===== src/rtl/fetch_stage_if.sv =====
// Fetch-stage bus bundle: instruction-memory request/response, EX redirect,
// decode stall and the IF/ID presentation signals.
interface fetch_stage_if;
    logic        imem_req_valid;
    logic [31:0] imem_req_addr;
    logic        imem_req_ready;
    logic        imem_rsp_valid;
    logic [31:0] imem_rsp_data;
    logic        redirect_valid;
    logic [31:0] redirect_pc;
    logic        id_stall;
    logic        if_valid;
    logic [31:0] if_pc;
    logic [31:0] if_instr;
    logic        if_exc;

    modport master (
        output imem_req_valid, imem_req_addr, if_valid, if_pc, if_instr, if_exc,
        input  imem_req_ready, imem_rsp_valid, imem_rsp_data,
               redirect_valid, redirect_pc, id_stall
    );

    modport slave (
        input  imem_req_valid, imem_req_addr, if_valid, if_pc, if_instr, if_exc,
        output imem_req_ready, imem_rsp_valid, imem_rsp_data,
               redirect_valid, redirect_pc, id_stall
    );
endinterface


===== src/rtl/fetch_stage.sv =====
// RV32 instruction-fetch stage: PC, in-order fetch buffer, stale-response drop.
// Optional FETCH_MISALIGN_CHK_EN: misaligned redirect halts fetch and presents one exception NOP.
module fetch_stage #(
    parameter logic [31:0] RESET_PC   = 32'h0000_0000,
    parameter int unsigned FIFO_DEPTH = 4
) (
    input  logic          clk,
    input  logic          rst,
    fetch_stage_if.master bus
);
    localparam int unsigned      PTR_W   = (FIFO_DEPTH > 1) ? $clog2(FIFO_DEPTH) : 1;
    localparam int unsigned      CNT_W   = PTR_W + 1;
    localparam logic [CNT_W-1:0] DEPTH_C = CNT_W'(FIFO_DEPTH);
    localparam logic [31:0]      NOP     = 32'h0000_0013;

    logic [31:0]           pc_q;
    logic [31:0]           buf_pc    [FIFO_DEPTH];
    logic [31:0]           buf_instr [FIFO_DEPTH];
    logic [FIFO_DEPTH-1:0] filled_q;
    logic [CNT_W-1:0]      wr_ptr_q, fill_ptr_q, rd_ptr_q, drop_cnt_q;
    logic [CNT_W-1:0]      count, unfilled;
    logic [PTR_W-1:0]      wr_idx, fill_idx, rd_idx;
    logic                  halt_q, exc_pend_q;
    logic [31:0]           exc_pc_q;
    logic [31:0]           redir_target;
    logic                  redir_misalign;
    logic                  head_valid, alloc, pop_entry, fill;

`ifdef FETCH_MISALIGN_CHK_EN
    assign redir_target   = bus.redirect_pc;
    assign redir_misalign = |bus.redirect_pc[1:0];
`else
    logic unused_redirect_lsbs;
    assign unused_redirect_lsbs = ^bus.redirect_pc[1:0];
    assign redir_target   = {bus.redirect_pc[31:2], 2'b00};
    assign redir_misalign = 1'b0;
`endif

    // Extended pointers: occupancy and unfilled counts are plain differences.
    assign count    = wr_ptr_q - rd_ptr_q;
    assign unfilled = wr_ptr_q - fill_ptr_q;
    assign wr_idx   = wr_ptr_q[PTR_W-1:0];
    assign fill_idx = fill_ptr_q[PTR_W-1:0];
    assign rd_idx   = rd_ptr_q[PTR_W-1:0];

    assign head_valid = (count != '0) && filled_q[rd_idx];

    always_comb begin
        bus.imem_req_valid = !rst && !bus.redirect_valid && !halt_q &&
                             ((count + drop_cnt_q) < DEPTH_C);
        bus.imem_req_addr  = pc_q;
        bus.if_valid       = !rst && (exc_pend_q || head_valid);
        bus.if_exc         = !rst && exc_pend_q;
        bus.if_pc          = exc_pend_q ? exc_pc_q : buf_pc[rd_idx];
        bus.if_instr       = exc_pend_q ? NOP      : buf_instr[rd_idx];
    end

    assign alloc     = bus.imem_req_valid && bus.imem_req_ready;
    assign pop_entry = head_valid && !exc_pend_q && !bus.id_stall;
    assign fill      = bus.imem_rsp_valid && (drop_cnt_q == '0);

    always_ff @(posedge clk) begin
        if (rst) begin
            pc_q       <= RESET_PC;
            wr_ptr_q   <= '0;
            fill_ptr_q <= '0;
            rd_ptr_q   <= '0;
            drop_cnt_q <= '0;
            filled_q   <= '0;
        end else if (bus.redirect_valid) begin
            // Every in-flight response now belongs to a flushed entry, including
            // any arriving this cycle, which is discarded right here.
            pc_q       <= redir_target;
            wr_ptr_q   <= '0;
            fill_ptr_q <= '0;
            rd_ptr_q   <= '0;
            drop_cnt_q <= drop_cnt_q + unfilled - CNT_W'(bus.imem_rsp_valid);
        end else begin
            if (alloc) begin
                buf_pc[wr_idx]   <= pc_q;
                filled_q[wr_idx] <= 1'b0;
                wr_ptr_q         <= wr_ptr_q + 1'b1;
                pc_q             <= pc_q + 32'd4;
            end
            if (bus.imem_rsp_valid && !fill) begin
                drop_cnt_q <= drop_cnt_q - 1'b1;
            end
            if (fill) begin
                buf_instr[fill_idx] <= bus.imem_rsp_data;
                filled_q[fill_idx]  <= 1'b1;
                fill_ptr_q          <= fill_ptr_q + 1'b1;
            end
            if (pop_entry) begin
                rd_ptr_q <= rd_ptr_q + 1'b1;
            end
        end
    end

`ifdef FETCH_MISALIGN_CHK_EN
    always_ff @(posedge clk) begin
        if (rst) begin
            halt_q     <= 1'b0;
            exc_pend_q <= 1'b0;
            exc_pc_q   <= '0;
        end else if (bus.redirect_valid) begin
            halt_q     <= redir_misalign;
            exc_pend_q <= redir_misalign;
            exc_pc_q   <= bus.redirect_pc;
        end else if (exc_pend_q && !bus.id_stall) begin
            exc_pend_q <= 1'b0;
        end
    end
`else
    logic unused_misalign;
    assign unused_misalign = redir_misalign;
    assign halt_q     = 1'b0;
    assign exc_pend_q = 1'b0;
    assign exc_pc_q   = '0;
`endif
endmodule


===== src/flat_wrapper.sv =====
// flat-port wrapper written by rule: the top's interface ports become plain ports
module fetch_stage_flat 
#(
    parameter logic [31:0] RESET_PC   = 32'h0000_0000,
    parameter int unsigned FIFO_DEPTH = 4
)
  (clk, rst, bus_imem_req_valid, bus_imem_req_addr, bus_if_valid, bus_if_pc, bus_if_instr, bus_if_exc, bus_imem_req_ready, bus_imem_rsp_valid, bus_imem_rsp_data, bus_redirect_valid, bus_redirect_pc, bus_id_stall);
  fetch_stage_if bus_i ();
  input  logic clk;
  input  logic rst;
  output wire logic [$bits(bus_i.imem_req_valid)-1:0] bus_imem_req_valid;
  output wire logic [$bits(bus_i.imem_req_addr)-1:0] bus_imem_req_addr;
  output wire logic [$bits(bus_i.if_valid)-1:0] bus_if_valid;
  output wire logic [$bits(bus_i.if_pc)-1:0] bus_if_pc;
  output wire logic [$bits(bus_i.if_instr)-1:0] bus_if_instr;
  output wire logic [$bits(bus_i.if_exc)-1:0] bus_if_exc;
  input wire logic [$bits(bus_i.imem_req_ready)-1:0] bus_imem_req_ready;
  input wire logic [$bits(bus_i.imem_rsp_valid)-1:0] bus_imem_rsp_valid;
  input wire logic [$bits(bus_i.imem_rsp_data)-1:0] bus_imem_rsp_data;
  input wire logic [$bits(bus_i.redirect_valid)-1:0] bus_redirect_valid;
  input wire logic [$bits(bus_i.redirect_pc)-1:0] bus_redirect_pc;
  input wire logic [$bits(bus_i.id_stall)-1:0] bus_id_stall;
  assign bus_imem_req_valid = bus_i.imem_req_valid;
  assign bus_imem_req_addr = bus_i.imem_req_addr;
  assign bus_if_valid = bus_i.if_valid;
  assign bus_if_pc = bus_i.if_pc;
  assign bus_if_instr = bus_i.if_instr;
  assign bus_if_exc = bus_i.if_exc;
  assign bus_i.imem_req_ready = bus_imem_req_ready;
  assign bus_i.imem_rsp_valid = bus_imem_rsp_valid;
  assign bus_i.imem_rsp_data = bus_imem_rsp_data;
  assign bus_i.redirect_valid = bus_redirect_valid;
  assign bus_i.redirect_pc = bus_redirect_pc;
  assign bus_i.id_stall = bus_id_stall;
  fetch_stage #(.RESET_PC(RESET_PC), .FIFO_DEPTH(FIFO_DEPTH)) u_core (.clk(clk), .rst(rst), .bus(bus_i));
endmodule

===== config.mk =====
export PLATFORM = asap7
export DESIGN_NAME = fetch_stage_flat
export DESIGN_NICKNAME = d
export VERILOG_FILES = /design/src/rtl/fetch_stage_if.sv /design/src/rtl/fetch_stage.sv /design/src/flat_wrapper.sv
export SDC_FILE = /design/constraint.sdc
export NUM_CORES = 1
export LEC_CHECK = 0
export ABC_CLOCK_PERIOD_IN_PS = 564
export BUFFER_PORTS_ARGS = -buffer_cell BUFx2_ASAP7_75t_R
export CAP_MARGIN = 20
export CORE_MARGIN = 1
export CORE_UTILIZATION = 40
export CORNER = TC
export DETAILED_ROUTE_END_ITERATION = 16
export PLACE_DENSITY = 0.57
export SETUP_SLACK_MARGIN = 5.0
export SYNTH_ARGS = -nofsm -noshare
export SYNTH_HDL_FRONTEND = slang
export SYNTH_SLANG_ARGS = --single-unit

===== constraint.sdc =====
# times in ps, capacitances in fF
create_clock -name clk -period 564 [get_ports clk]
set_clock_uncertainty 10 [all_clocks]
set_input_delay 56.4 -clock clk [delete_from_list [all_inputs] [get_ports clk]]
set_output_delay 56.4 -clock clk [all_outputs]
set_load 5 [all_outputs]

===== asap7_excerpts/config.mk =====
# Excerpt of asap7/config.mk
# The design's config.mk overrides what is set with ?=.
export DONT_USE_CELLS          = *x1p*_ASAP7* *xp*_ASAP7*
export DONT_USE_CELLS          += SDF* ICG*
export MIN_ROUTING_LAYER       ?= M2
export MIN_CLK_ROUTING_LAYER   ?= M4
export MAX_ROUTING_LAYER       ?= M7

===== asap7_excerpts/tech.lef =====
# Excerpt of asap7/lef/asap7_tech_1x_201209.lef
LAYER M1
  TYPE ROUTING ;
  DIRECTION VERTICAL ;
  PITCH 0.036 ;
  WIDTH 0.018 ;
END M1
LAYER M2
  TYPE ROUTING ;
  DIRECTION HORIZONTAL ;
  WIDTH 0.018 ;
  PITCH 0.045 0.036 ;
END M2
LAYER M3
  TYPE ROUTING ;
  DIRECTION VERTICAL ;
  PITCH 0.036 ;
  WIDTH 0.018 ;
END M3
LAYER M4
  TYPE ROUTING ;
  DIRECTION HORIZONTAL ;
  PITCH 0.048 ;
  WIDTH 0.024 ;
END M4
LAYER M5
  TYPE ROUTING ;
  DIRECTION VERTICAL ;
  PITCH 0.048 ;
  WIDTH 0.024 ;
END M5
LAYER M6
  TYPE ROUTING ;
  DIRECTION HORIZONTAL ;
  PITCH 0.064 ;
  WIDTH 0.032 ;
END M6
LAYER M7
  TYPE ROUTING ;
  DIRECTION VERTICAL ;
  PITCH 0.064 ;
  WIDTH 0.032 ;
  TYPE ROUTING ;
  DIRECTION VERTICAL ;
END M7
# Excerpt of asap7/lef/asap7sc7p5t_28_R_1x_220121a.lef
SITE asap7sc7p5t
  CLASS CORE ;
  SIZE 0.054 BY 0.270 ;
END asap7sc7p5t

===== asap7_excerpts/setRC.tcl =====
# Excerpt of asap7/setRC.tcl
# kohm/um and fF/um, for estimates until the routed wires are extracted.
set_layer_rc -layer M2 -resistance 4.62311E-02 -capacitance 1.84542E-01
set_layer_rc -layer M3 -resistance 3.63251E-02 -capacitance 1.53955E-01
set_layer_rc -layer M4 -resistance 2.03083E-02 -capacitance 1.89434E-01
set_layer_rc -layer M5 -resistance 1.93005E-02 -capacitance 1.71593E-01
set_layer_rc -layer M6 -resistance 1.18619E-02 -capacitance 1.76146E-01
set_layer_rc -layer M7 -resistance 1.25311E-02 -capacitance 1.47030E-01
set_wire_rc -signal -resistance 3.23151E-02 -capacitance 1.73323E-01
set_wire_rc -clock -resistance 5.13971E-02 -capacitance 1.44549E-01

===== asap7_excerpts/cells.lib =====
/* Parts of the Liberty data used for synthesis and timing (excerpt, values as in the source). It
   holds, for a selection of cell families, the type with the most total area after synthesis of run
   1. It also covers part of the worst setup path after synthesis of run 1. Some of that path's arcs
   have their delay table, with only the index points near the path's slews and loads. Further
   tables are examples, with their first few index points only. Units and nominal conditions, the
   same in each file, are given once. Other cells, attributes and tables are omitted. */
/* asap7/lib/NLDM/asap7sc7p5t_AO_RVT_TT_nldm_211120.lib.gz */
library (asap7sc7p5t_AO_RVT_TT_nldm_211120) {
  delay_model : table_lookup;
  capacitive_load_unit (1,ff);
  leakage_power_unit : "1pW";
  time_unit : "1ps";
  voltage_unit : "1V";
  input_threshold_pct_fall : 50;
  input_threshold_pct_rise : 50;
  nom_temperature : 25;
  nom_voltage : 0.7;
  output_threshold_pct_fall : 50;
  output_threshold_pct_rise : 50;
  slew_lower_threshold_pct_fall : 10;
  slew_lower_threshold_pct_rise : 10;
  slew_upper_threshold_pct_fall : 90;
  slew_upper_threshold_pct_rise : 90;
  operating_conditions (PVT_0P7V_25C) {
    process : 1;
    temperature : 25;
    voltage : 0.7;
  }
  power_lut_template (power_template_7x7_x1) {
    variable_1 : input_transition_time;
    variable_2 : total_output_net_capacitance;
  }
  cell (AO21x1_ASAP7_75t_R) {
    area : 0.08748;
    leakage_power () {
      value : 121.333;
    }
    pin (Y) {
      direction : output;
      function : "(A1 * A2) + (B)";
      internal_power () {
        related_pin : "B";
        when : "(!A1 * !A2)";
        rise_power (power_template_7x7_x1) {
          index_1 ("5, 10");
          index_2 ("0.72, 1.44, 2.88");
          values ( \
            "0.101072, 0.105126, 0.108445", \
            "0.096912, 0.100737, 0.104178" \
          );
        }
      }
    }
    pin (A1) {
      direction : input;
      capacitance : 0.556025;
    }
    pin (A2) {
      direction : input;
      capacitance : 0.57002;
    }
    pin (B) {
      direction : input;
      capacitance : 0.570737;
    }
  }
}
/* asap7/lib/NLDM/asap7sc7p5t_INVBUF_RVT_TT_nldm_220122.lib.gz */
library (asap7sc7p5t_INVBUF_RVT_TT_nldm_211120) {
  lu_table_template (delay_template_7x7_x1) {
    variable_1 : input_net_transition;
    variable_2 : total_output_net_capacitance;
  }
  cell (BUFx2_ASAP7_75t_R) {
    area : 0.0729;
    pin (Y) {
      direction : output;
      function : "A";
      timing () {
        related_pin : "A";
        timing_sense : positive_unate;
        timing_type : combinational;
        cell_rise (delay_template_7x7_x1) {
          index_1 ("10, 20, 40, 80");
          index_2 ("5.76, 11.52");
          values ( \
            "28.3809, 39.8884", \
            "31.5351, 43.0399", \
            "37.1229, 48.6769", \
            "44.615, 56.2311" \
          );
        }
      }
    }
    pin (A) {
      direction : input;
      capacitance : 0.534279;
    }
  }
}
/* asap7/lib/NLDM/asap7sc7p5t_OA_RVT_TT_nldm_211120.lib.gz */
library (asap7sc7p5t_OA_RVT_TT_nldm_211120) {
  lu_table_template (delay_template_7x7_x1) {
    variable_1 : input_net_transition;
    variable_2 : total_output_net_capacitance;
  }
  cell (OA211x2_ASAP7_75t_R) {
    area : 0.11664;
    pin (Y) {
      direction : output;
      function : "(A1 * B * C) + (A2 * B * C)";
      timing () {
        related_pin : "A1";
        timing_sense : positive_unate;
        timing_type : combinational;
        cell_fall (delay_template_7x7_x1) {
          index_1 ("10, 20");
          index_2 ("1.44, 2.88");
          values ( \
            "32.9037, 36.8356", \
            "35.2463, 39.199" \
          );
        }
      }
    }
    pin (A1) {
      direction : input;
      capacitance : 0.488092;
    }
    pin (A2) {
      direction : input;
      capacitance : 0.516908;
    }
    pin (B) {
      direction : input;
      capacitance : 0.393812;
    }
    pin (C) {
      direction : input;
      capacitance : 0.404454;
    }
  }
  cell (OA21x2_ASAP7_75t_R) {
    area : 0.10206;
    leakage_power () {
      value : 177.822;
    }
    pin (Y) {
      direction : output;
      function : "(A1 * B) + (A2 * B)";
    }
    pin (A1) {
      direction : input;
      capacitance : 0.554684;
    }
    pin (A2) {
      direction : input;
      capacitance : 0.584891;
    }
    pin (B) {
      direction : input;
      capacitance : 0.572654;
    }
  }
}
/* asap7/lib/NLDM/asap7sc7p5t_SEQ_RVT_TT_nldm_220123.lib */
library (asap7sc7p5t_SEQ_RVT_TT_nldm_220123) {
  lu_table_template (delay_template_7x7) {
    variable_1 : input_net_transition;
    variable_2 : total_output_net_capacitance;
  }
  power_lut_template (passive_power_template_7x1) {
    variable_1 : input_transition_time;
  }
  cell (DFFHQNx1_ASAP7_75t_R) {
    area : 0.2916;
    leakage_power () {
      value : 229.737;
    }
    pin (QN) {
      direction : output;
      function : "IQN";
      timing () {
        related_pin : "CLK";
        timing_sense : non_unate;
        timing_type : rising_edge;
        cell_fall (delay_template_7x7) {
          index_1 ("5, 10, 20");
          index_2 ("5.76, 11.52");
          values ( \
            "71.3712, 92.0028", \
            "73.1098, 93.7363", \
            "76.3841, 97.0178" \
          );
        }
      }
    }
    pin (CLK) {
      direction : input;
      capacitance : 0.474736;
      internal_power () {
        when : "(!D * !QN)";
        fall_power (passive_power_template_7x1) {
          index_1 ("5, 10");
          values ( \
            "0.573837, 0.570405" \
          );
        }
      }
    }
    pin (D) {
      direction : input;
      capacitance : 0.558822;
    }
    ff (IQN,IQNN) {
      clocked_on : "CLK";
      next_state : "!D";
    }
  }
}
/* asap7/lib/NLDM/asap7sc7p5t_SIMPLE_RVT_TT_nldm_211120.lib.gz */
library (asap7sc7p5t_SIMPLE_RVT_TT_nldm_211120) {
  lu_table_template (delay_template_7x7_x1) {
    variable_1 : input_net_transition;
    variable_2 : total_output_net_capacitance;
  }
  cell (AND4x1_ASAP7_75t_R) {
    area : 0.10206;
    pin (Y) {
      direction : output;
      function : "(A * B * C * D)";
      timing () {
        related_pin : "D";
        timing_sense : positive_unate;
        timing_type : combinational;
        cell_fall (delay_template_7x7_x1) {
          index_1 ("20, 40, 80");
          index_2 ("1.44, 2.88");
          values ( \
            "24.1359, 29.1128", \
            "30.1761, 35.2053", \
            "38.3396, 43.4464" \
          );
        }
      }
    }
    pin (A) {
      direction : input;
      capacitance : 0.59462;
    }
    pin (B) {
      direction : input;
      capacitance : 0.552521;
    }
    pin (C) {
      direction : input;
      capacitance : 0.549304;
    }
    pin (D) {
      direction : input;
      capacitance : 0.567779;
    }
  }
  cell (NAND2x1_ASAP7_75t_R) {
    area : 0.08748;
    leakage_power () {
      value : 91.2355;
    }
    pin (Y) {
      direction : output;
      function : "(!A) + (!B)";
    }
    pin (A) {
      direction : input;
      capacitance : 0.990183;
    }
    pin (B) {
      direction : input;
      capacitance : 0.990331;
    }
  }
  cell (NAND2x2_ASAP7_75t_R) {
    area : 0.1458;
    pin (Y) {
      direction : output;
      function : "(!A) + (!B)";
      timing () {
        related_pin : "B";
        timing_sense : negative_unate;
        timing_type : combinational;
        cell_rise (delay_template_7x7_x1) {
          index_1 ("10, 20");
          index_2 ("1.44, 2.88, 5.76");
          values ( \
            "10.295, 13.3457, 19.2224", \
            "13.4508, 16.9193, 22.8014" \
          );
        }
      }
    }
    pin (A) {
      direction : input;
      capacitance : 1.92205;
    }
    pin (B) {
      direction : input;
      capacitance : 2.03952;
    }
  }
  cell (OR4x1_ASAP7_75t_R) {
    area : 0.10206;
    pin (Y) {
      direction : output;
      function : "(A) + (B) + (C) + (D)";
      timing () {
        related_pin : "D";
        timing_sense : positive_unate;
        timing_type : combinational;
        cell_fall (delay_template_7x7_x1) {
          index_1 ("10, 20");
          index_2 ("1.44, 2.88, 5.76");
          values ( \
            "41.7428, 48.3407, 59.393", \
            "43.6281, 50.2253, 61.2706" \
          );
        }
      }
    }
    pin (A) {
      direction : input;
      capacitance : 0.596175;
    }
    pin (B) {
      direction : input;
      capacitance : 0.551855;
    }
    pin (C) {
      direction : input;
      capacitance : 0.547777;
    }
    pin (D) {
      direction : input;
      capacitance : 0.567232;
    }
  }
}

======== Word-level counts from Yosys, hierarchy flattened ========
Memories as Yosys holds them, arrays and structs flattened. A register that Yosys moved wholly into a read port is not among the register bits.
Cells that the tools add are included.
storage, ports and cells
  ROM bits ................................ 0
  logic and storage cells ................. 73
  memories kept ........................... 2
  bits in latches ......................... 0
  register bits ........................... 48
  bits of input ports ..................... 70
  output and inout bits ................... 99
  bits in writable memories ............... 256
operators by class
  mux-type cells .......................... 26
  bitwise operators ....................... 3
  magnitude comparators ................... 6
  $add $sub $neg .......................... 10
  multiply operators ...................... 0
  shift operators ......................... 0
  div/mod/pow operators ................... 0
  eq/ne operators ......................... 0
  reductions and logical operators ........ 19
memories
  memory            words  bits a word  read ports  clocked after memory_dff  write ports  RTL line           text
  u_core.buf_instr  4      32           1           1                         1            fetch_stage.sv:18  logic [31:0] buf_instr [FIFO_DEPTH];
  u_core.buf_pc     4      32           1           1                         1            fetch_stage.sv:17  logic [31:0] buf_pc [FIFO_DEPTH];
operators by type and width
  operator                                                           count
  2-to-1 mux 32 bit                                                  2
  adder 32 x 3 -> 32 bit, second input constant                      1
  2-to-1 mux 4 bit                                                   4
  2-to-1 mux 1 bit                                                   11
  logical AND 1 bit                                                  10
  adder 3 x 1 -> 3 bit, second input constant                        3
  less-than comparator 2 x 3 -> 1 bit, second input constant         3
  2-to-1 mux 2 bit                                                   4
  adder 3 bit                                                        2
  2-to-1 mux 3 bit                                                   2
  subtractor 3 bit                                                   2
  AND 4 bit                                                          1
  demux 1 bit (select 2 bit)                                         2
  greater-or-equal comparator 2 x 1 -> 1 bit, second input constant  2
  zero test 1 bit                                                    4
  inverter 4 bit                                                     1
  OR 4 bit                                                           1
  nonzero test 2 bit                                                 2
  zero test 3 bit                                                    1
  less-than comparator 3 bit, second input constant                  1
  nonzero test 3 bit                                                 1
  subtractor 3 x 1 -> 3 bit                                          1
  subtractor 3 x 1 -> 3 bit, second input constant                   1
  binary-select mux 1 bit (select 2 bit)                             1
  OR reduction 2 bit                                                 1

======== Longest topological paths before layout ========
Gate-level depths: netlist of run 1.
  word-level depth ........................ 11
  gate-level depth with buffers ........... 12
  depth with buffers taken out ............ 10

======== Worst setup path before layout of run 1 ========
Ideal clock, no wire load.
  kind .................................... register -> register
  start ................................... register u_core.wr_ptr_q[1]
  end ..................................... memory u_core.buf_pc[0][9]
  required time ........................... 533.9 ps
  path buffers ............................ 3
  stages on the path, launching flop included .. 12
  path slack .............................. 26.1 ps
  setup time .............................. 20.1 ps
  data arrival time ....................... 507.8 ps
  clock period less this slack ............ 537.9 ps
  cell sequence ........................... DFFHQNx1 > INVx1 > BUFx2 > FAx1 > AND2x2 > OR4x1 > AND4x1 > OA211x2 > BUFx3 > NAND2x2 > BUFx2 > OA21x2
on the way
  cells in the longest elaborated chain, start to end .. 9
ends and longest elaborated chain
  element                                 RTL line           text
  from (decl)                             fetch_stage.sv:20  logic [CNT_W-1:0] wr_ptr_q, fill_ptr_q, rd_ptr_q, drop_cnt_q;
  from (signal assigned)                  fetch_stage.sv:82  wr_ptr_q <= wr_ptr_q + 1'b1;
  subtractor 3 bit                        fetch_stage.sv:40  assign count = wr_ptr_q - rd_ptr_q;
  adder 3 bit                             fetch_stage.sv:50  ((count + drop_cnt_q) < DEPTH_C);
  less-than comparator 3 bit              fetch_stage.sv:50
  logical AND 1 bit                       fetch_stage.sv:49  bus.imem_req_valid = !rst && !bus.redirect_valid && !halt_q &&
  logical AND 1 bit                       fetch_stage.sv:58  assign alloc = bus.imem_req_valid && bus.imem_req_ready;
  2-to-1 mux 1 bit                        fetch_stage.sv:79  if (alloc) begin
  2-to-1 mux 1 bit                        fetch_stage.sv:70  end else if (bus.redirect_valid) begin
  2-to-1 mux 1 bit                        fetch_stage.sv:63  if (rst) begin
  2-to-1 mux 1 bit (implied by the code)  fetch_stage.sv:80  buf_pc[wr_idx] <= pc_q;
  to (decl)                               fetch_stage.sv:17
Parallel ways exist; a longest one is shown, timed or not.

======== Worst setup path after layout of run 1 ========
  start ................................... register u_core.rd_ptr_q[0]
  end ..................................... memory u_core.buf_pc[3][6]
on the way
  cells in the longest elaborated chain, start to end .. 9
ends and longest elaborated chain
  element                                 RTL line           text
  from (decl)                             fetch_stage.sv:20
  from (signal assigned)                  fetch_stage.sv:94  rd_ptr_q <= rd_ptr_q + 1'b1;
  subtractor 3 bit                        fetch_stage.sv:40
  adder 3 bit                             fetch_stage.sv:50
  less-than comparator 3 bit              fetch_stage.sv:50
  logical AND 1 bit                       fetch_stage.sv:49
  logical AND 1 bit                       fetch_stage.sv:58
  2-to-1 mux 1 bit                        fetch_stage.sv:79
  2-to-1 mux 1 bit                        fetch_stage.sv:70
  2-to-1 mux 1 bit                        fetch_stage.sv:63
  2-to-1 mux 1 bit (implied by the code)  fetch_stage.sv:80
No other way between the ends.

======== The excerpt's cells in the synthesized netlist of run 1 ========
instances and area
  cell              count  area of all instances (sq um)
  DFFHQNx1          296    86.314
  AO21x1            257    22.482
  OA21x2            136    13.880
  NAND2x1           144    12.597
  OA211x2           74     8.631
  BUFx2             117    8.529
  OR4x1             13     1.327
  AND4x1            5      0.510
  NAND2x2           1      0.146
  other types (29)  647    54.762
  total             1690   209.179

======== Worst setup path after synthesis of run 1, arc by arc ========
Ideal clock, no wire load.
start of the path
  kind .................................... register -> register
  launch clock arrival .................... 0.0 ps
arcs
  cell      pins       edges         input slew (ps)  load capacitance (fF)  cell delay (ps)  output arrival (ps)
  DFFHQNx1  CLK -> QN  rise -> fall  0.0              6.00                   70.5             70.5
  INVx1     A -> Y     fall -> rise  54.6             4.67                   40.2             110.7
  BUFx2     A -> Y     rise -> rise  51.5             7.70                   43.2             153.9
  FAx1      B -> SN    rise -> fall  37.9             4.11                   110.4            264.3
  AND2x2    B -> Y     fall -> fall  86.5             0.57                   38.9             303.2
  OR4x1     D -> Y     fall -> fall  10.3             2.11                   44.9             348.1
  AND4x1    D -> Y     fall -> fall  24.0             2.02                   27.4             375.4
  OA211x2   A1 -> Y    fall -> fall  17.0             0.63                   32.3             407.7
  BUFx3     A -> Y     fall -> fall  12.8             6.52                   26.2             434.0
  NAND2x2   B -> Y     fall -> rise  19.1             2.16                   14.9             448.9
  BUFx2     A -> Y     rise -> rise  27.0             5.84                   33.6             482.5
  OA21x2    A2 -> Y    rise -> rise  29.5             0.56                   25.3             507.8
end of the path
  data arrival time ....................... 507.8 ps
  required time ........................... 533.9 ps
  path slack .............................. 26.1 ps

==> results.md, run 1 <==
* Final setup fails at 0
* DRT iter0 DRCs at around 320
* Seq pwr share at around 45%
* CTS root buf: BUFx8
* Maximum root-to-sink buffer count at 3
* Synth unique cells at 38
* Final hold violation count at 0
* Vias in the first global route at approximately 14000
* Share of layout cells above drive strength 1 at between 30% and 40%
* Num rows at between 80 and 90
* DIE AREA at a little over 600 um2
* Starting Density at about two fifths
* Post-synthesis sequential area ratio at a little over 40%
* Die width at about 25 um
* Combinational power share at between 20% and 30%
* Critical path fanouts, max at 32
* Pint at between 1 and 1.5 mW
* Startpoint types: register
* Post-synthesis adder-cell area fraction at 0.488%
* Total CTS buffers at 19
* Non-Filler Instances at around 2100
* Final min period at between 500 and 600 ps
* Total gr overflow at 0
* WP data required at ~630 ps
* Post_cts resized at 0
* RR Startpoint: u_core.rd_ptr_q[0]$_SDFFE_PP0P_
* Core Area at just over 500 um2
* Insertion delay to the later sink of the worst-skew pair at roughly 91 ps
* Area growth from synthesis to final layout at 12.3%
* Compound-gate portion of the synthesized area at 28.2%
* RSZ-0062 raised after global routing: false
* Cell count after synthesis at approximately 1700
* Final Max Slew Viols at 0
* Tcrit/Tclk final at roughly 92%
* Synthesized area at 209 um2
* DR DRC count at 0
* Detail Route Antenna Nets at 0
* WHS Path Cells at 3
* # hold bufs at CTS at just over 100
* Switch share at between 20% and 30%
* Detailed-route via count at 15300
* Clk pin slew, worst setup/hold paths at 19 ps
* Simple-Gate Fraction of Synth Area at 20.1%
* Yosys reg bits at about 300
* Worst Path Arrival at a little under 600 ps
* Worst hold endpoint: u_core.buf_instr[3][10]$_DFFE_PP_
* Port Buffers at around 160
* I/O Pins at 169
* Status: finished, final reports clean
* Nets at around 2000
* Avg Cell Area, Syn at approximately 0.12 um2
* GP Congestion at 0.545
* Peak VDD IR at 2.91 mV
* Fmax at ~1.9 GHz
* Die height at around 25 um
* CTS tree: built
* Final WS setup at about 43 ps
* Setup TNS at 0 ps
* P per Cell Area at 7770 nW/um2
* Pleak at approximately 220 nW
* R2r endpoint: u_core.buf_pc[3][6]$_DFFE_PP_
* Reg2Reg Depth at 10
* Placed cells at roughly 1900
* Sw Pwr at roughly 0.53 mW
* Initial DRT Pass Iterations at 5
* Drt total wl at 4850 um
* Max Cap Viol at 0
* Critical Path End Type: register
* Global Route Usage Sum at 9.17%
* Slew HR at between 20% and 30%
* DP Worst Slack at 55.3 ps
* Hold_sp: bus_imem_rsp_data[10]
* Clock sink count at 296
* H-tree Lvls at 1
* Critical path class: register to register
* Drt wl/cell at approximately 2.4 um
* YS warnings at 1
* Global-route wire length before repair at approximately 7300 um
* Antenna diodes at 0
* Slew @ Worst Pin at approximately 230 ps
* Vias per cell at roughly 7.4
* Postcts setup bufs at 0
* Worst hold path type: input port to register
* DP Wirelength at roughly 3000 um
* Clock share of power at 26.6%
* R2R Setup Slk at approximately 43 ps
* Pin count of the biggest net entering global routing at approximately 110
* Xor and xnor area share after synthesis at ~1.1%
* Largest family of logic cells by synthesized area: compound AO/OA/AOI/OAI gates
==> routing by layer <==
layer | global-route usage [%] | routed length (um) | up-vias
M1 | - | - | 6016
M2 | 22.1 | 2000 | 8384
M3 | 18.5 | 2290 | 727
M4 | 2.15 | 421 | 140
M5 | 1.88 | 143 | 0
M6 | 0 | 0 | 0
M7 | 0 | 0 | -
==> cells in the final DEF (no fill, tap or decap), drive strengths merged, types with 16 or more instances in the layout <==
| cell type | n |
|---|---|
| OR2 | 17 |
| AO21 | 257 |
| OA211 | 74 |
| OA21 | 136 |
| AOI21 | 64 |
| DFFHQN | 296 |
| AND3 | 75 |
| INV | 187 |
| NOR2 | 120 |
| BUF | 335 |
| AO32 | 16 |
| AND2 | 47 |
| NAND2 | 145 |
| OR3 | 46 |
==> worst max-delay path, cell delays in order, from the launching register on <==
cell      delay, ps
DFFHQNx1         56
INVx1            20
NAND2x1          19
FAx1             46
BUFx3            31
AOI21x1          18
AO221x1          37
AND4x1           43
OA211x2          67
AND2x2           99
OA21x2           45
==> cell usage after synthesis <==
master / count / area (um2)
INVx2: 1 / 0.0583
OR5x1: 3 / 0.350
AND4x1: 5 / 0.510
OA33x2: 1 / 0.146
OR2x2: 17 / 1.49
FAx1: 5 / 1.02
XOR2x1: 1 / 0.175
XNOR2x2: 11 / 1.76
AO211x2: 1 / 0.233
BUFx4f: 2 / 0.233
AOI21x1: 64 / 7.46
BUFx2: 117 / 8.53
OAI21x1: 5 / 0.583
NAND2x1: 144 / 12.6
BUFx6f: 2 / 0.292
BUFx3: 17 / 1.49
OA31x2: 3 / 0.656
OR3x1: 45 / 3.94
AND3x1: 75 / 6.56
AO33x2: 1 / 0.146
TIELOx1: 1 / 0.0437
AO31x2: 1 / 0.233
OR3x2: 1 / 0.102
NAND2x2: 1 / 0.146
NOR2x1: 120 / 10.5
XNOR2x1: 2 / 0.350
AO221x1: 8 / 1.17
DFFHQNx1: 296 / 86.3
AO21x1: 257 / 22.5
OA211x2: 74 / 8.63
OA21x2: 136 / 13.9
AND5x1: 3 / 0.350
AO32x1: 16 / 1.87
AOI211x1: 2 / 0.350
OR4x1: 13 / 1.33
INVx1: 184 / 8.05
AND2x2: 47 / 4.11
AO22x1: 8 / 1.05
==> sequential cells by signal, indices dropped and copies added, names as in the netlist, named ones only <==
signal,cells
u_core.buf_instr,128
u_core.buf_pc,120
u_core.bus.imem_req_addr,30
u_core.drop_cnt_q,3
u_core.fill_ptr_q,3
u_core.filled_q,4
u_core.rd_ptr_q,3
u_core.wr_ptr_q,3
==> worst max path at each step <==
| stage | start | to | cells past startpoint | slack [ps] |
|---|---|---|---|---|
| global route | u_core.rd_ptr_q[0]$_SDFFE_PP0P_ | u_core.buf_pc[3][6]$_DFFE_PP_ | 10 | 27 |
| detailed placement | u_core.rd_ptr_q[0]$_SDFFE_PP0P_ | u_core.buf_pc[3][6]$_DFFE_PP_ | 10 | 55 |
| CTS | u_core.rd_ptr_q[0]$_SDFFE_PP0P_ | u_core.buf_pc[3][6]$_DFFE_PP_ | 10 | 51 |
| floorplan | u_core.wr_ptr_q[1]$_SDFFE_PP0P_ | u_core.buf_pc[0][9]$_DFFE_PP_ | 11 | 26 |
| finish | u_core.rd_ptr_q[0]$_SDFFE_PP0P_ | u_core.buf_pc[3][6]$_DFFE_PP_ | 10 | 43 |
| global placement | u_core.rd_ptr_q[0]$_SDFFE_PP0P_ | u_core.buf_pc[3][17]$_DFFE_PP_ | 10 | 58 |
==> area by class of cell <==
class | instances | area (um2)
tap | 168 | 4.90
timing repair buffer | 307 | 23.5
inverter | 185 | 8.12
clock buffer | 28 | 6.94
sequential | 296 | 86.4
fill | 2641 | 283
clock inverter | 3 | 0.539
tie | 5 | 0.219
multi-input combinational | 1070 | 104
==> logic make-up after synthesis <==
group | Yosys count
flip-flops | 296
AO/OA/AOI/OAI | 577
XOR/XNOR | 14
other | 1
AND/OR/NAND/NOR | 474
buffers and inverters | 323
adder cells (fa/ha/maj) | 5
==> through the flow <==
| step | utilization [%] | power [mW] | area, um2 | hold slack, ps |
|---|---|---|---|---|
| floorplan | - | 1.25 | 209 | 43.6 |
| global placement | 42.2 | 1.35 | 219 | 44.8 |
| detailed placement | 42.2 | 1.35 | 219 | 45.1 |
| CTS | 45.1 | 1.83 | 234 | 0.0231 |
| global route | 45.3 | 1.88 | 235 | 0.299 |
| finish | 45.3 | 1.82 | 235 | 3.48 |
==> power by group through the flow <==
stage	sequential, mW	combinational (mW)	clock [mW]
3_5_place_dp	0.844	0.505	0
5_1_grt	0.826	0.540	0.510
2_1_floorplan	0.835	0.412	0
4_1_cts	0.824	0.519	0.491
6_report	0.822	0.516	0.485
3_3_place_gp	0.843	0.502	0
Power figures use the tool's default switching activity.
==> run 2, diff against run 1 <==
Settings changed: ABC_AREA set to 1, CORE_UTILIZATION 40 to 60, PLACE_DENSITY 0.57 to 0.79.
==> results.md, run 2 <==
* Top cells by count, synth: AO21x1 (404), NAND2x1 (371), DFFHQNx1 (296)
* Synthesized area at 229 um2 (+9.7%)
* Max reg flops at 128 (unchanged)
* Yosys reg bits at 296 (unchanged)
* Drt wl/cell at 2.07 um (-12%)
* Post_cts resized at 0 (unchanged)
* Setup TNS at 0 ps (unchanged)
* Core Area at 379 um2 (-27%)
* Num rows at 72 (-14%)
* Pin count of the biggest net entering global routing at 125 (+11%)
* Avg Cell Area, Syn at 0.120 um2 (-3.4%)
* P per Cell Area at 6910 nW/um2 (-11%)
* Antenna diodes at 0 (unchanged)
* Worst Path Arrival at 597 ps (+15 ps)
* Max Cap Viol at 0 (unchanged)
* Port Buffers at 161 (unchanged)
* GP Congestion at 0.585 (+7.3%)
* DIE AREA at 465 um2 (-25%)
* Tcrit/Tclk final at 93.0% (+0.51 points)
* Critical path class: register to register
* Total CTS buffers at 37 (+18)
* Final setup fails at 0 (unchanged)
* Nets at 2185 (+12%)
* Peak VDD IR at 2.60 mV (-11%)
* Clock sink count at 296 (unchanged)
* Commonest cells after routing, fill and taps aside: AO21x1 (404), NAND2x1 (371), DFFHQNx1 (294)
* DRT iter0 DRCs at 301 (-6.2%)
* Placed cells at 2109 (+10%)
* Final min period at 524 ps (+2.86 ps)
* Busiest metal layer after global routing: M2
* Share of layout cells above drive strength 1 at 20.2% (-13 points)
* CTS tree: built
* Slew @ Worst Pin at 255 ps (+21.4 ps)
* Register area at 86.4 um2 (about the same)
* Status: finished, final reports clean
* Die height at 21.6 um (-13%)
* CTS root buf: BUFx4
* YS warnings at 1 (unchanged)
* Critical Path End Type: register
* RSZ-0062 raised after global routing: false
* Register name with the most flops: u_core.buf_instr
* Min Hold Slack at 6.39 ps (+2.90 ps)
* H-tree Lvls at 2 (+1)
* Power, Total at 1.75 mW (-4.0%)
* Vias in the first global route at 15200 (+8.4%)
* Initial DRT Pass Iterations at 4 (-1)
* Startpoint types: register
* Slowest CP cell: DFFHQNx1
* Commonest non-fill, non-tap cell in the layout: AO21x1
* Worst path max stage delay at 56 ps (-43 ps)
* Die width at 21.6 um (-13%)
* Ys async rst share at 0% (unchanged)
* Clk pin slew, worst setup/hold paths at 15 ps (-4 ps)
* Non-Filler Instances at 2277 (+10%)
* Global Route Usage Sum at 12.3% (+3.1 points)
* Slew HR at 20.4% (-6.7 points)
* Insertion delay to the later sink of the worst-skew pair at 101 ps (+9 ps)
* Pleak at 225 nW (+0.15%)
* Detail Route Antenna Nets at 0 (unchanged)
* Vias per cell at 7.13 (-3.7%)
* Largest cells by area after synthesis: DFFHQNx1 (38%), AO21x1 (15%), NAND2x1 (14%)
* Synth unique cells at 28 (-26%)
* Critical path's top delay family: simple AND/OR/NAND/NOR gates
* Multi-input gate area at 123 um2 (+18%)
* I/O Pins at 169 (unchanged)
* Total gr overflow at 0 (unchanged)
* Critical path fanouts, max at 71 (+120%)
* Most common cell in the netlist: AO21x1
* Synth top area share at 37.6% (-3.6 points)
* Worst hold path type: input port to register
* Detailed-route via count at 16200 (+6.3%)
* DP Wirelength at 2990 um (+0.76%)
* Final hold violation count at 0 (unchanged)
* Global-route wire length before repair at 7440 um (+1.6%)
* WP data required at 637 ps (+12 ps)
* Crit path buffers/inverters at 3 (+1)
* Cell count after synthesis at 1918 (+13%)
* M3 usage in global routing at 25.0% (+6.5 points)
* Fillers at 2071 (-22%)
* Main flop type after synthesis: DFFHQNx1
* DR DRC count at 0 (unchanged)
* Critical-path cell list: INVx1 > NAND2x1 > FAx1 > BUFx3 > NOR2x2 > AOI21x1 > NOR2x1 > OAI21x1 > AOI21x1 > NAND2x2 > BUFx6f > OAI21x1 > NAND2x1
* GR Layer Usage M4 at 3.19% (+1.0 points)
* Drt total wl at 4720 um (-2.7%)
* M2 usage at 29.0% (+6.9 points)
* Post-synthesis sequential area ratio at 37.6% (-3.6 points)
* Synth area leader: DFFHQNx1
* Maximum root-to-sink buffer count at 3 (unchanged)
* Final Max Slew Viols at 0 (unchanged)
* Area growth from synthesis to final layout at 10.5%
* Fmax at 1.91 GHz (-0.55%)
* Starting Density at 60.5% (+20 points)
==> run 2: cell count changes in the layout (fill, tap and decap cells not counted), moves of 42 or more <==
cell / delta
OR3x1: -42
AND3x1: -63
OA211x2: -73
NOR2x1: +71
NAND2x1: +227
OAI21x1: +176
AO21x1: +147
OA21x2: -132
==> run 2: area by class of cell <==
cell class,instances,area share [%]
multi-input combinational,1287,48.7
sequential,296,34.1
timing repair buffer,296,8.89
clock buffer,59,3.27
inverter,187,3.27
tap,144,1.66
clock inverter,3,0.104
tie,5,0.0863
==> run 2: cells by family (layout without fill, tap and decap cells) <==
family / count (synthesis) / after routing / share of synthesized area [%]
AOI/OAI and AO/OA: 637 / 637 / 27.3
xor gates and xnor gates: 33 / 33 / 2.31
adders and majority gates: 5 / 5 / 0.445
buffers and inverters: 334 / 545 / 8.60
DFF: 296 / 296 / 37.6
other: 1 / 5 / 0.0191
and+or+nand+nor: 612 / 612 / 23.7
==> run 2: final timing paths <==
path	cells past startpoint	endpoint	slack, ps	start
min reg2reg	1	u_core.buf_pc[1][31]$_DFFE_PP_	42	u_core.bus.imem_req_addr[31]$_SDFFE_PP0P_
max reg2reg	13	u_core.buf_pc[3][16]$_DFFE_PP_	40	u_core.rd_ptr_q[0]$_SDFFE_PP0P_
min	3	u_core.fill_ptr_q[0]$_SDFFE_PP0P_	6	bus_redirect_valid
max	13	u_core.buf_pc[3][16]$_DFFE_PP_	40	u_core.rd_ptr_q[0]$_SDFFE_PP0P_
==> run 2: through the flow <==
| stage | instance area, um2 | util, % | worst slack, ps |
|---|---|---|---|
| floorplan | 230 | - | 65.6 |
| CTS | 252 | 66.5 | 18.4 |
| finish | 253 | 66.9 | 39.7 |
| detailed placement | 237 | 62.6 | 42.7 |
| global route | 253 | 66.9 | 36.7 |
| global placement | 237 | 62.6 | 55.1 |
==> run 2: timing repair <==
action,CTS,global route
setup endpoints to repair,0,33
setup buffers,0,1
hold buffers,84,21
hold endpoints to repair,149,51
==> run 2: worst reg2reg max path, stage delays in order (launching register included) <==
cell and delay [ps]:
DFFHQNx1 56, INVx1 24, NAND2x1 22, FAx1 44, BUFx3 30, NOR2x2 19, AOI21x1 37, NOR2x1 20
OAI21x1 18, AOI21x1 22, NAND2x2 36, BUFx6f 46, OAI21x1 103, NAND2x1 21
==> run 2: power by group <==
part           switching [mW]  internal (mW)  leakage [nW]
registers              0.0531          0.753          65.2
logic                   0.241          0.216           149
clock network           0.221          0.268          11.0
==> run 2: metal layers <==
| layer | wire length [um] | part of all wire (%) |
|---|---|---|
| M2 | 1730 | 37 |
| M3 | 2290 | 48 |
| M4 | 549 | 12 |
| M5 | 151 | 3.2 |
| M6 | 0 | 0 |
| M7 | 0 | 0 |
